File: src/rtl/control_unit.sv
// ----------------------------------------------------------------------------
// control_unit
//
// Sequencer for a small load/store processor. It holds the program counter,
// the instruction register and a Moore FSM. The FSM decodes the instruction
// register and drives the data memory and register file control signals.
//
// Ports
//   Clk         in   1   system clock, all state updates on the rising edge
//   Reset       in   1   synchronous, active-low reset
//   IM_Q        in  16   instruction word read from address PC_Out
//   PC_Out      out  7   program counter / instruction memory address
//   IR_Out      out 16   instruction register
//   OutState    out  4   current FSM state code
//   NextState   out  4   state entered on the next rising edge
//   D_Addr      out  8   data memory address
//   D_wr        out  1   data memory write enable
//   RF_Ra_Addr  out  4   register file read port A address
//   RF_Rb_Addr  out  4   register file read port B address
//   RF_W_Addr   out  4   register file write address
//   RF_W_en     out  1   register file write enable
//   RF_s        out  1   write-back select: 1 = data memory, 0 = ALU
//   ALU_s0      out  3   ALU function select
// ----------------------------------------------------------------------------
module control_unit (
    input  logic        Clk,
    input  logic        Reset,
    input  logic [15:0] IM_Q,
    output logic [6:0]  PC_Out,
    output logic [15:0] IR_Out,
    output logic [3:0]  OutState,
    output logic [3:0]  NextState,
    output logic [7:0]  D_Addr,
    output logic        D_wr,
    output logic [3:0]  RF_Ra_Addr,
    output logic [3:0]  RF_Rb_Addr,
    output logic [3:0]  RF_W_Addr,
    output logic        RF_W_en,
    output logic        RF_s,
    output logic [2:0]  ALU_s0
);

    typedef enum logic [3:0] {
        INIT   = 4'd0,
        FETCH  = 4'd1,
        DECODE = 4'd2,
        NOOP   = 4'd3,
        LOADA  = 4'd4,
        LOADB  = 4'd5,
        STORE  = 4'd6,
        ADD    = 4'd7,
        SUB    = 4'd8,
        HALT   = 4'd9
    } state_t;

    typedef struct packed {
        logic [7:0] d_addr;
        logic       d_wr;
        logic [3:0] ra_addr;
        logic [3:0] rb_addr;
        logic [3:0] w_addr;
        logic       w_en;
        logic       rf_s;
        logic [2:0] alu_s0;
    } ctrl_t;

    state_t      state;
    state_t      next_state;
    logic [6:0]  pc;
    logic [15:0] ir;
    ctrl_t       ctrl;

    // Control word for a given state and instruction. Anything not named for
    // a state stays zero.
    function automatic ctrl_t decode_ctrl(input state_t s, input logic [15:0] ins);
        ctrl_t c;
        c = '0;
        case (s)
            LOADA, LOADB: begin
                c.d_addr = ins[11:4];
                c.w_addr = ins[3:0];
                c.rf_s   = 1'b1;
                c.w_en   = (s == LOADB);
            end
            STORE: begin
                c.d_addr  = ins[11:4];
                c.ra_addr = ins[3:0];
                c.d_wr    = 1'b1;
            end
            ADD, SUB: begin
                c.ra_addr = ins[11:8];
                c.rb_addr = ins[7:4];
                c.w_addr  = ins[3:0];
                c.w_en    = 1'b1;
                c.alu_s0  = (s == ADD) ? 3'b001 : 3'b010;
            end
            default: ;
        endcase
        return c;
    endfunction

    // NOTE: next_state gets a default before the case so no path leaves it
    // unassigned, which would otherwise infer a latch.
    always_comb begin
        next_state = state;
        if (!Reset) begin
            next_state = INIT;
        end else begin
            case (state)
                INIT:   next_state = FETCH;
                FETCH:  next_state = DECODE;
                DECODE: begin
                    case (ir[15:12])
                        4'b0000: next_state = NOOP;
                        4'b0001: next_state = STORE;
                        4'b0010: next_state = LOADA;
                        4'b0011: next_state = ADD;
                        4'b0100: next_state = SUB;
                        4'b0101: next_state = HALT;
                        default: next_state = NOOP;
                    endcase
                end
                LOADA:  next_state = LOADB;
                HALT:   next_state = HALT;
                default: next_state = FETCH;  // NoOp, LoadB, Store, Add, Sub
            endcase
        end
    end

    // The control word is registered from next_state so it always equals
    // decode_ctrl(OutState, IR_Out) without a combinational path. IR is only
    // loaded on the Fetch edge, which enters Decode (an all-zero state), so
    // the IR value used here is already the one the execute states see.
    // NOTE: all sequential state uses non-blocking assignments so every
    // register samples pre-edge values regardless of statement order.
    always_ff @(posedge Clk) begin
        if (!Reset) begin
            state <= INIT;
            pc    <= '0;
            ir    <= '0;
            ctrl  <= '0;
        end else begin
            state <= next_state;
            ctrl  <= decode_ctrl(next_state, ir);
            // Init clears the PC; Fetch captures the word at the current
            // address and advances. Every other state, Halt included, holds.
            if (state == INIT) begin
                pc <= '0;
            end else if (state == FETCH) begin
                pc <= pc + 7'd1;
            end
            if (state == FETCH) begin
                ir <= IM_Q;
            end
        end
    end

    assign PC_Out     = pc;
    assign IR_Out     = ir;
    assign OutState   = state;
    assign NextState  = next_state;
    assign D_Addr     = ctrl.d_addr;
    assign D_wr       = ctrl.d_wr;
    assign RF_Ra_Addr = ctrl.ra_addr;
    assign RF_Rb_Addr = ctrl.rb_addr;
    assign RF_W_Addr  = ctrl.w_addr;
    assign RF_W_en    = ctrl.w_en;
    assign RF_s       = ctrl.rf_s;
    assign ALU_s0     = ctrl.alu_s0;

endmodule

File: config.mk
export PLATFORM = ihp-sg13g2
export DESIGN_NAME = control_unit
export DESIGN_NICKNAME = d
export VERILOG_FILES = /design/src/rtl/control_unit.sv
export SDC_FILE = /design/constraint.sdc
export NUM_CORES = 1
export LEC_CHECK = 0
export BUFFER_PORTS_ARGS = -buffer_cell sg13g2_buf_2
export CELL_PAD_IN_SITES_DETAIL_PLACEMENT = 0
export CELL_PAD_IN_SITES_GLOBAL_PLACEMENT = 1
export CORE_AREA = 17 17 118 121
export CTS_BUF_LIST = sg13g2_buf_16
export DETAILED_ROUTE_END_ITERATION = 8
export DIE_AREA = 0 0 135 138
export PLACE_DENSITY = 0.91
export SLEW_MARGIN = 25
export SYNTH_ARGS = -nofsm -noshare
export SYNTH_HDL_FRONTEND = slang
export SYNTH_SLANG_ARGS = --single-unit
File: constraint.sdc
create_clock -name Clk -period 1.5 [get_ports Clk]
set_clock_uncertainty 0.15 [all_clocks]
set_input_delay 0.375 -clock Clk [delete_from_list [all_inputs] [get_ports Clk]]
set_output_delay 0.375 -clock Clk [all_outputs]
set_load 0.005 [all_outputs]
======== After elaboration in Yosys (flattened, before gate mapping) ========
Cells that the tools add are included.
storage, ports and cells
  register bits after elaboration ......... 53
  bits in latches ......................... 0
  RAM bits ................................ 0
  bits in read-only memories .............. 0
  input bits .............................. 18
  output and inout port bits .............. 57
  logic and storage cells ................. 42
  memories kept ........................... 0
operators by class
  add/sub/neg operators ................... 1
  multipliers ............................. 0
  divide/modulo/power cells ............... 0
  $lt $le $gt $ge ......................... 0
  equality and inequality tests ........... 14
  shift operators ......................... 0
  mux-type cells .......................... 8
  bitwise operators ....................... 1
  reduce and logical (&&, ||, !) cells .... 7
operators with widths
  cell                   number
  $eq A4 B3 Y1 const B   7
  $pmux W4 S5            1
  $pmux W4 S4            1
  $eq A4 B2 Y1 const B   3
  $pmux W5 S2            1
  $eq A4 B1 Y1 const B   2
  $eq A4 B4 Y1 const B   2
  $pmux W4 S2            1
  $add A7 B1 Y7 const B  1
  $reduce_or A2 Y1       3
  $logic_not A4 Y1       1
  $mux W4                1
  $reduce_and A2 Y1      2
  $reduce_or A3 Y1       1
  $mux W1                2
  $mux W2                1
  $not A1 Y1             1

======== Logic depth before layout (Yosys ltp) ========
Gate-level depths: netlist of run 1.
  word-level depth ........................ 7
  mapped depth ............................ 7

======== Worst setup path before layout of run 1 ========
Ideal clock, no wire load.
  kind .................................... register -> register
  from .................................... register ir[13] (netlist: IR_Out[13])
  to ...................................... register ctrl, in the netlist RF_W_Addr[0]
  library setup time ...................... 117 ps
  arrival time ............................ 1076 ps
  data required time ...................... 1233 ps
  setup slack ............................. 156 ps
  cell stages (with the launch flop) ...... 7
  path buffers ............................ 0
  period minus slack after synthesis ...... 1344 ps
  path through ............................ dfrbpq_1 > or2_1 > mux2_1 > o21ai_1 > nand2_2 > a221oi_1 > and2_1
between the ends
  longest elaborated chain between the ends .. 7
  elaborated cells between the ends (all ways) .. 15
ends and longest elaborated chain
  element                                       RTL line  RTL
  from (decl)                                   70        logic [15:0] ir;
  from (signal assigned)                        140       ir <= '0;
  from (signal assigned)                        153       ir <= IM_Q;
  $eq A4 B3 Y1, or another cell as far along    113       case (ir[15:12])
  $pmux W4 S5 (*)                               113
  $pmux W4 S4 (*)                               109       case (state)
  $mux W4 (*)                                   106       if (!Reset) begin
  $eq A4 B3 Y1 or $eq A4 B4 Y1 (tied branches)  78        case (s)
  $reduce_or A2 Y1, on equally long branches    --
  $pmux W5 S2 (*)                               78
  to (signal assigned)                          144       ctrl <= decode_ctrl(next_state, ir);
  to (decl)                                     71        ctrl_t ctrl;
Mark *: on every way between the ends. The rest lies on a longest branch, timed or not.
A chain may end at the register's enable or synchronous reset.

======== Final worst setup path of run 1 ========
  from .................................... register state[0] (netlist: OutState[0])
  to ...................................... output port NextState[0]
between the ends
  longest elaborated chain between the ends .. 3
  elaborated cells between the ends (all ways) .. 6
ends and longest elaborated chain
  element                                     RTL line  RTL
  from (decl)                                 67        state_t state;
  from (signal assigned)                      143       state <= next_state;
  $eq A4 B4 Y1, or another cell as far along  109
  $pmux W4 S4 (*)                             109
  $mux W4 (*)                                 106
  to (decl)                                   32        output logic [3:0] NextState,
Marks and branches as above.

==> results.sh, run 1 <==
export IMPL_outcome="finished with violations"
export IMPL_violations="setup timing"
export IMPL_synth_area_leaders="dfrbpq_1, nand2_1, a21oi_1"
export IMPL_crit_slowest_cell="dfrbpq_2"
export IMPL_synth_most_common_cell="dfrbpq_1"
export IMPL_syn_instance_count=207
export IMPL_grt_pass1_wl_mm=12.4
export IMPL_finalMaxSlewViolations=0
export IMPL_vias=1793
export IMPL_setup_viol=7
export IMPL_synth_seq_cells=52
export IMPL_mappedNetlistArea_um2=3950
export IMPL_required_ns=0.97
export IMPL_hp_class="reg2reg"
export IMPL_first_pass_iters=4
export IMPL_ys_flop_type="dfrbpq_1"
export IMPL_relSlewSlack_pct=85.4
export IMPL_insertion_delay_ns=0.16
export IMPL_yosys_area_top_type_share_pct=64.5
export IMPL_synthDistinctLibCells=27
export IMPL_hold_slack_ns=0.139
export IMPL_port_buffers=73
export IMPL_gp_congestion=0.485
export IMPL_grt_pass1_vias=1800
export IMPL_ys_warn_count=1
export IMPL_yosys_top_cells_count="dfrbpq_1, nand2_1, a21oi_1"
export IMPL_fin_crit_sh_pct=105
export IMPL_wl_per_cell_um=22.2
export IMPL_grtUsageTotal_pct=6.04
export IMPL_drv_fanout=0
export IMPL_finish_utilization_pct=55.7
export IMPL_crit_buf_inv=2
export IMPL_diodes=0
export IMPL_tns_ns=-0.235
export IMPL_cts_buffers=9
export IMPL_max_cap_violations=0
export IMPL_yosysTopAreaCell="dfrbpq_1"
export IMPL_ios=75
export IMPL_cpMostUsedCell="buf_2"
export IMPL_antenna_found_initial=0
export IMPL_die_area_um2=18600
export IMPL_clock_sinks=52
export IMPL_reg2reg_slack_ns=-0.01
export IMPL_nets=388
export IMPL_via_per_inst=4.82
export IMPL_layout_min_cycle_time_ns=1.57
export IMPL_drc_errors=0
export IMPL_startpoint_type="flop"
export IMPL_drive_above_1_share_pct=29.8
export IMPL_critical_path_max_stage_delay_ns=0.19
export IMPL_area_delta_synth_final_pct=44.4
export IMPL_crit_fanout=4
export IMPL_clk_pin_slew_ns=0.02
export IMPL_wl_mm=8.28
export IMPL_fin_ws_ns=-0.0675
export IMPL_die_h_um=138
export IMPL_ir_drop_v=0.0141
export IMPL_seq_area_frac_synth_pct=64.5
export IMPL_start_util_pct=38.6
export IMPL_rows=27
export IMPL_cts_buffer_depth=2
export IMPL_grt_max_degree=9
export IMPL_ant_nets=0
export IMPL_leakage_nw=316
export IMPL_postCtsHoldBufs=0
export IMPL_crit_path_end_kind="output pin"
export IMPL_die_width_um=135
export IMPL_core_area_um2=10200
export IMPL_final_hold_viol_count=0
export IMPL_drt_iter0_markers=105
export IMPL_cts_tree="built"
export IMPL_overflow=0
export IMPL_powerDensity_nw_per_um2=623
export IMPL_cp_arrival_ns=1.04
export IMPL_tightest_slew_ns=0.365
export IMPL_cp_cell_sequence="nand2b_2 -> nand3b_1 -> o21ai_1 -> buf_2 -> nor2_2 -> buf_2"
export IMPL_critical_path_class="reg2out"
export IMPL_clockRootBuffer="buf_16"
export IMPL_h_tree_depth=3
export IMPL_place_hpwl_mm=6.23
export IMPL_fmax_mhz=638
export IMPL_rsz0062_at_grt="yes"
export IMPL_syn_area_per_cell_um2=19.1
export IMPL_cp_top_family="simple AND/OR/NAND/NOR gates"
export IMPL_taps=0
[per-layer routing]
metal	GRT usage [%]	wire length, µm	up-vias
Metal1	-	-	998
Metal2	16.2	4850	772
Metal3	8.67	3320	23
Metal4	0	107	0
Metal5	0	0	-
[flip-flops by register name (all words and copies together), names as in the netlist]
name and count:
ALU_s0 2, D_Addr 8, D_wr 1, IR_Out 16, OutState 4, PC_Out 7, RF_Ra_Addr 4, RF_Rb_Addr 4
RF_W_Addr 4, RF_W_en 1, RF_s 1
[layout make-up]
class,instances,area [µm²]
clock inverters,4,21.8
multi-input cells,139,1340
flip-flops and latches,52,2550
repair buffers,109,965
fillers,577,4540
clock buffers,9,408
inverters,6,32.7
tie cells,53,385
[cell usage in the layout (no fill, tap or decap), types with 9 or more instances in the layout]
master and n:
buf_2 83, tiehi 52, dfrbpq_1 48, nand2_1 37, buf_1 24, a21oi_1 21, and2_1 21, inv_1 10
nor2_1 9, buf_16 9
[cells by family (layout without fill, tap and decap cells)]
kind of cell | after synthesis | after routing | synth area share (%)
xor gates and xnor gates | 9 | 9 | 3.31
buffers and inverters | 14 | 128 | 2.30
muxes | 1 | 1 | 0.460
DFF | 52 | 52 | 64.5
AOI/OAI and AO/OA | 35 | 35 | 8.82
and+or+nand+nor | 94 | 94 | 20.2
other | 2 | 53 | 0.368
[where the power goes]
part / switching [mW] / internal (mW)
clock network: 0.399 / 0.880
registers: 0.0340 / 1.95
logic: 0.158 / 0.132
total: 0.591 / 2.96
[through the flow]
stage                     cells  power, mW  area (µm²)  setup WS [ns]
after detailed placement    341       2.25        5060        -0.0615
after floorplan             258       2.13        4320          0.156
after global placement      341       2.24        5060        -0.0442
after CTS                   360       3.55        5560        -0.0528
after global routing        372       3.66        5700         -0.199
final                       372       3.55        5700        -0.0675
[final timing paths]
path               start            to  cells after the start
min reg2reg    IR_Out[6]     D_Addr[2]                      1
max          OutState[0]  NextState[0]                      6
max reg2reg  OutState[0]  RF_W_Addr[0]                      8
min            IR_Out[6]     D_Addr[2]                      1
[timing repair]
| item | in CTS | in global routing |
|---|---|---|
| endpoints found under the setup margin | 8 | 22 |
| pin swaps | 6 | 9 |
| gates resized for setup | 10 | 15 |
| setup buffers | 6 | 13 |
(Power assumes the default switching activity.)
==> run 2, diff against run 1 <==
--- a/config.mk
+++ b/config.mk
@@ -5,13 +5,14 @@
 export SDC_FILE = /design/constraint.sdc
 export NUM_CORES = 1
 export LEC_CHECK = 0
-export BUFFER_PORTS_ARGS = -buffer_cell sg13g2_buf_2
+export ABC_AREA = 1
+export BUFFER_PORTS_ARGS = -buffer_cell sg13g2_buf_4
 export CELL_PAD_IN_SITES_DETAIL_PLACEMENT = 0
 export CELL_PAD_IN_SITES_GLOBAL_PLACEMENT = 1
-export CORE_AREA = 17 17 118 121
+export CORE_AREA = 17 17 119 122
 export CTS_BUF_LIST = sg13g2_buf_16
 export DETAILED_ROUTE_END_ITERATION = 8
-export DIE_AREA = 0 0 135 138
+export DIE_AREA = 0 0 136 139
 export PLACE_DENSITY = 0.91
 export SLEW_MARGIN = 25
 export SYNTH_ARGS = -nofsm -noshare
==> results.sh, run 2 <==
export IMPL_holdPathStages=1
export IMPL_vias=1748
export IMPL_yosysTopAreaCell="dfrbpq_1"
export IMPL_port_buffers=73
export IMPL_max_cap_violations=0
export IMPL_fin_ws_ns=0.0542
export IMPL_place_area_um2=5450
export IMPL_drt_iter0_markers=57
export IMPL_critical_path_class="reg2out"
export IMPL_fin_area_um2=6000
export IMPL_wl_mm=7.94
export IMPL_taps=0
export IMPL_worstRegToRegCells=10
export IMPL_ant_nets=0
export IMPL_mostFrequentLayoutCell="buf_4"
export IMPL_gp_congestion=0.511
export IMPL_die_h_um=139
export IMPL_ios=75
export IMPL_use_metal3_pct=9.13
export IMPL_total_power_mw=4.79
export IMPL_ys_flop_type="dfrbpq_1"
export IMPL_postCtsHoldBufs=0
export IMPL_yosys_area_top_type_share_pct=63.7
export IMPL_grt_max_degree=9
export IMPL_grt_pass1_wl_mm=11.9
export IMPL_busiest_layer="Metal2"
export IMPL_ir_drop_v=0.0115
export IMPL_cp_cell_sequence="inv_2 -> nor2_2 -> nand2_2 -> nand2_2 -> nor2b_2 -> and2_1 -> buf_4"
export IMPL_syn_area_per_cell_um2=17.4
export IMPL_dr_wl_metal3_mm=3.39
export IMPL_mappedNetlistArea_um2=4000
export IMPL_diodes=0
export IMPL_setup_viol=0
export IMPL_syn_instance_count=230
export IMPL_rows=27
export IMPL_antenna_found_initial=0
export IMPL_outcome="finished, final reports clean"
export IMPL_synth_seq_cells=52
export IMPL_grt_pass1_vias=1866
export IMPL_use_metal4_pct=0
export IMPL_fmax_mhz=692
export IMPL_finalMaxSlewViolations=0
export IMPL_via_per_inst=4.62
export IMPL_pwr_share_comb_pct=23.5
export IMPL_die_area_um2=18900
export IMPL_hp_class="reg2reg"
export IMPL_dp_slack_ns=0.118
export IMPL_internal_power_mw=3.67
export IMPL_clock_sinks=52
export IMPL_metal2_usage_pct=14.5
export IMPL_place_hpwl_mm=6.36
export IMPL_cts_tree="built"
export IMPL_crit_slowest_cell="dfrbpq_2"
export IMPL_cpMostUsedCell="nand2_2"
export IMPL_crit_buf_inv=2
export IMPL_grtUsageTotal_pct=5.79
export IMPL_clockRootBuffer="buf_16"
export IMPL_cp_arrival_ns=0.92
export IMPL_critical_path_max_stage_delay_ns=0.20
export IMPL_overflow=0
export IMPL_fin_crit_sh_pct=96.4
export IMPL_cts_buffer_depth=2
export IMPL_yosys_top_cells_count="dfrbpq_1, inv_1, nand2_1"
export IMPL_largest_reg_flops=16
export IMPL_rsz0062_at_grt="yes"
export IMPL_leakage_nw=309
export IMPL_relSlewSlack_pct=93.5
export IMPL_synth_area_leaders="dfrbpq_1, a21oi_1, nand2_1"
export IMPL_crit_cells=7
export IMPL_wl_metal4_um=30
export IMPL_layout_min_cycle_time_ns=1.45
export IMPL_synthDistinctLibCells=24
export IMPL_drc_errors=0
export IMPL_tightest_slew_ns=0.163
export IMPL_crit_path_end_kind="output pin"
export IMPL_h_tree_depth=3
export IMPL_drv_fanout=0
export IMPL_cts_buffers=9
export IMPL_final_hold_viol_count=0
export IMPL_mostFrequentLayoutCells="buf_4, tiehi, dfrbpq_1"
export IMPL_wl_per_cell_um=21.0
export IMPL_first_pass_iters=4
export IMPL_crit_fanout=5
export IMPL_clk_pin_slew_ns=0.02
export IMPL_routedLengthmetal2_mm=4.52
export IMPL_synth_most_common_cell="dfrbpq_1"
export IMPL_core_area_um2=10300
export IMPL_powerDensity_nw_per_um2=799
export IMPL_cp_top_family="simple AND/OR/NAND/NOR gates"
export IMPL_nets=394
export IMPL_hold_slack_ns=0.146
export IMPL_ys_warn_count=1
export IMPL_power_frac_clock_pct=26.7
export IMPL_seq_area_frac_synth_pct=63.7
export IMPL_insertion_delay_ns=0.16
export IMPL_switching_share_pct=23.5
export IMPL_startpoint_type="flop"
export IMPL_area_delta_synth_final_pct=50.0
export IMPL_drive_above_1_share_pct=31.2
export IMPL_required_ns=0.97
export IMPL_start_util_pct=38.7
export IMPL_p_switching_mw=1.12
export IMPL_die_width_um=136
export IMPL_pwr_share_seq_pct=49.8
[run 2: kinds of logic after synthesis]
group                  count (synthesis)  share of synthesized area, %
AND/OR/NAND/NOR                       93                          19.9
other                                  2                         0.363
AO/OA/AOI/OAI                         43                          9.84
XOR/XNOR                               1                         0.363
buffers and inverters                 39                          5.85
flip-flops                            52                          63.7
[run 2: cell type report]
cell class                 count  area, µm²
timing repair buffer          91       1190
sequential                    52       2560
inverter                      32        180
multi-input combinational    137       1250
tie                           53        385
fill                         581       4340
clock inverter                 4       21.8
clock buffer                   9        408
[run 2: routing by layer]
metal / up-vias / share of wire [%]
Metal3: 6 / 43
Metal5: - / 0
Metal1: 1007 / -
Metal4: 0 / 0.38
Metal2: 735 / 57
[run 2: repair_timing]
item | in CTS | in global routing
gates resized for setup | 1 | 20
endpoints found under the setup margin | 3 | 24
setup buffers | 3 | 5
pin swaps | 1 | 7
[run 2: final timing paths]
check	from	to	slack, ns
worst max-delay path	OutState[0]	NextState[1]	0.05
worst min-delay path	IR_Out[3]	RF_W_Addr[3]	0.15
worst max register to register	OutState[0]	RF_W_Addr[1]	0.13
worst min register to register	IR_Out[3]	RF_W_Addr[3]	0.15
[run 2: stage by stage]
step / cells / utilization [%] / TNS [ns]
5_1_grt: 378 / 58.0 / -0.0402
6_report: 378 / 58.0 / 0
2_1_floorplan: 281 / - / 0
3_5_place_dp: 357 / 52.7 / 0
3_3_place_gp: 357 / 52.7 / 0
4_1_cts: 373 / 57.1 / 0
[run 2: power by group through the flow]
stage	clock, mW	combinational (mW)	sequential [mW]
floorplan	0	0.539	2.35
global route	1.37	1.25	2.41
finish	1.28	1.12	2.39
CTS	1.31	1.08	2.37
global placement	0	1.04	2.38
detailed placement	0	1.05	2.38
[run 2: worst register-to-register path, stage by stage, from the launching register on]
cell	delay, ns
dfrbpq_2	0.20
buf_1	0.08
nor2_1	0.09
nand3_1	0.08
nor2b_1	0.11
nor2b_2	0.07
buf_2	0.11
nand3_1	0.12
nand2_2	0.12
nor2b_2	0.07
nor2b_1	0.05
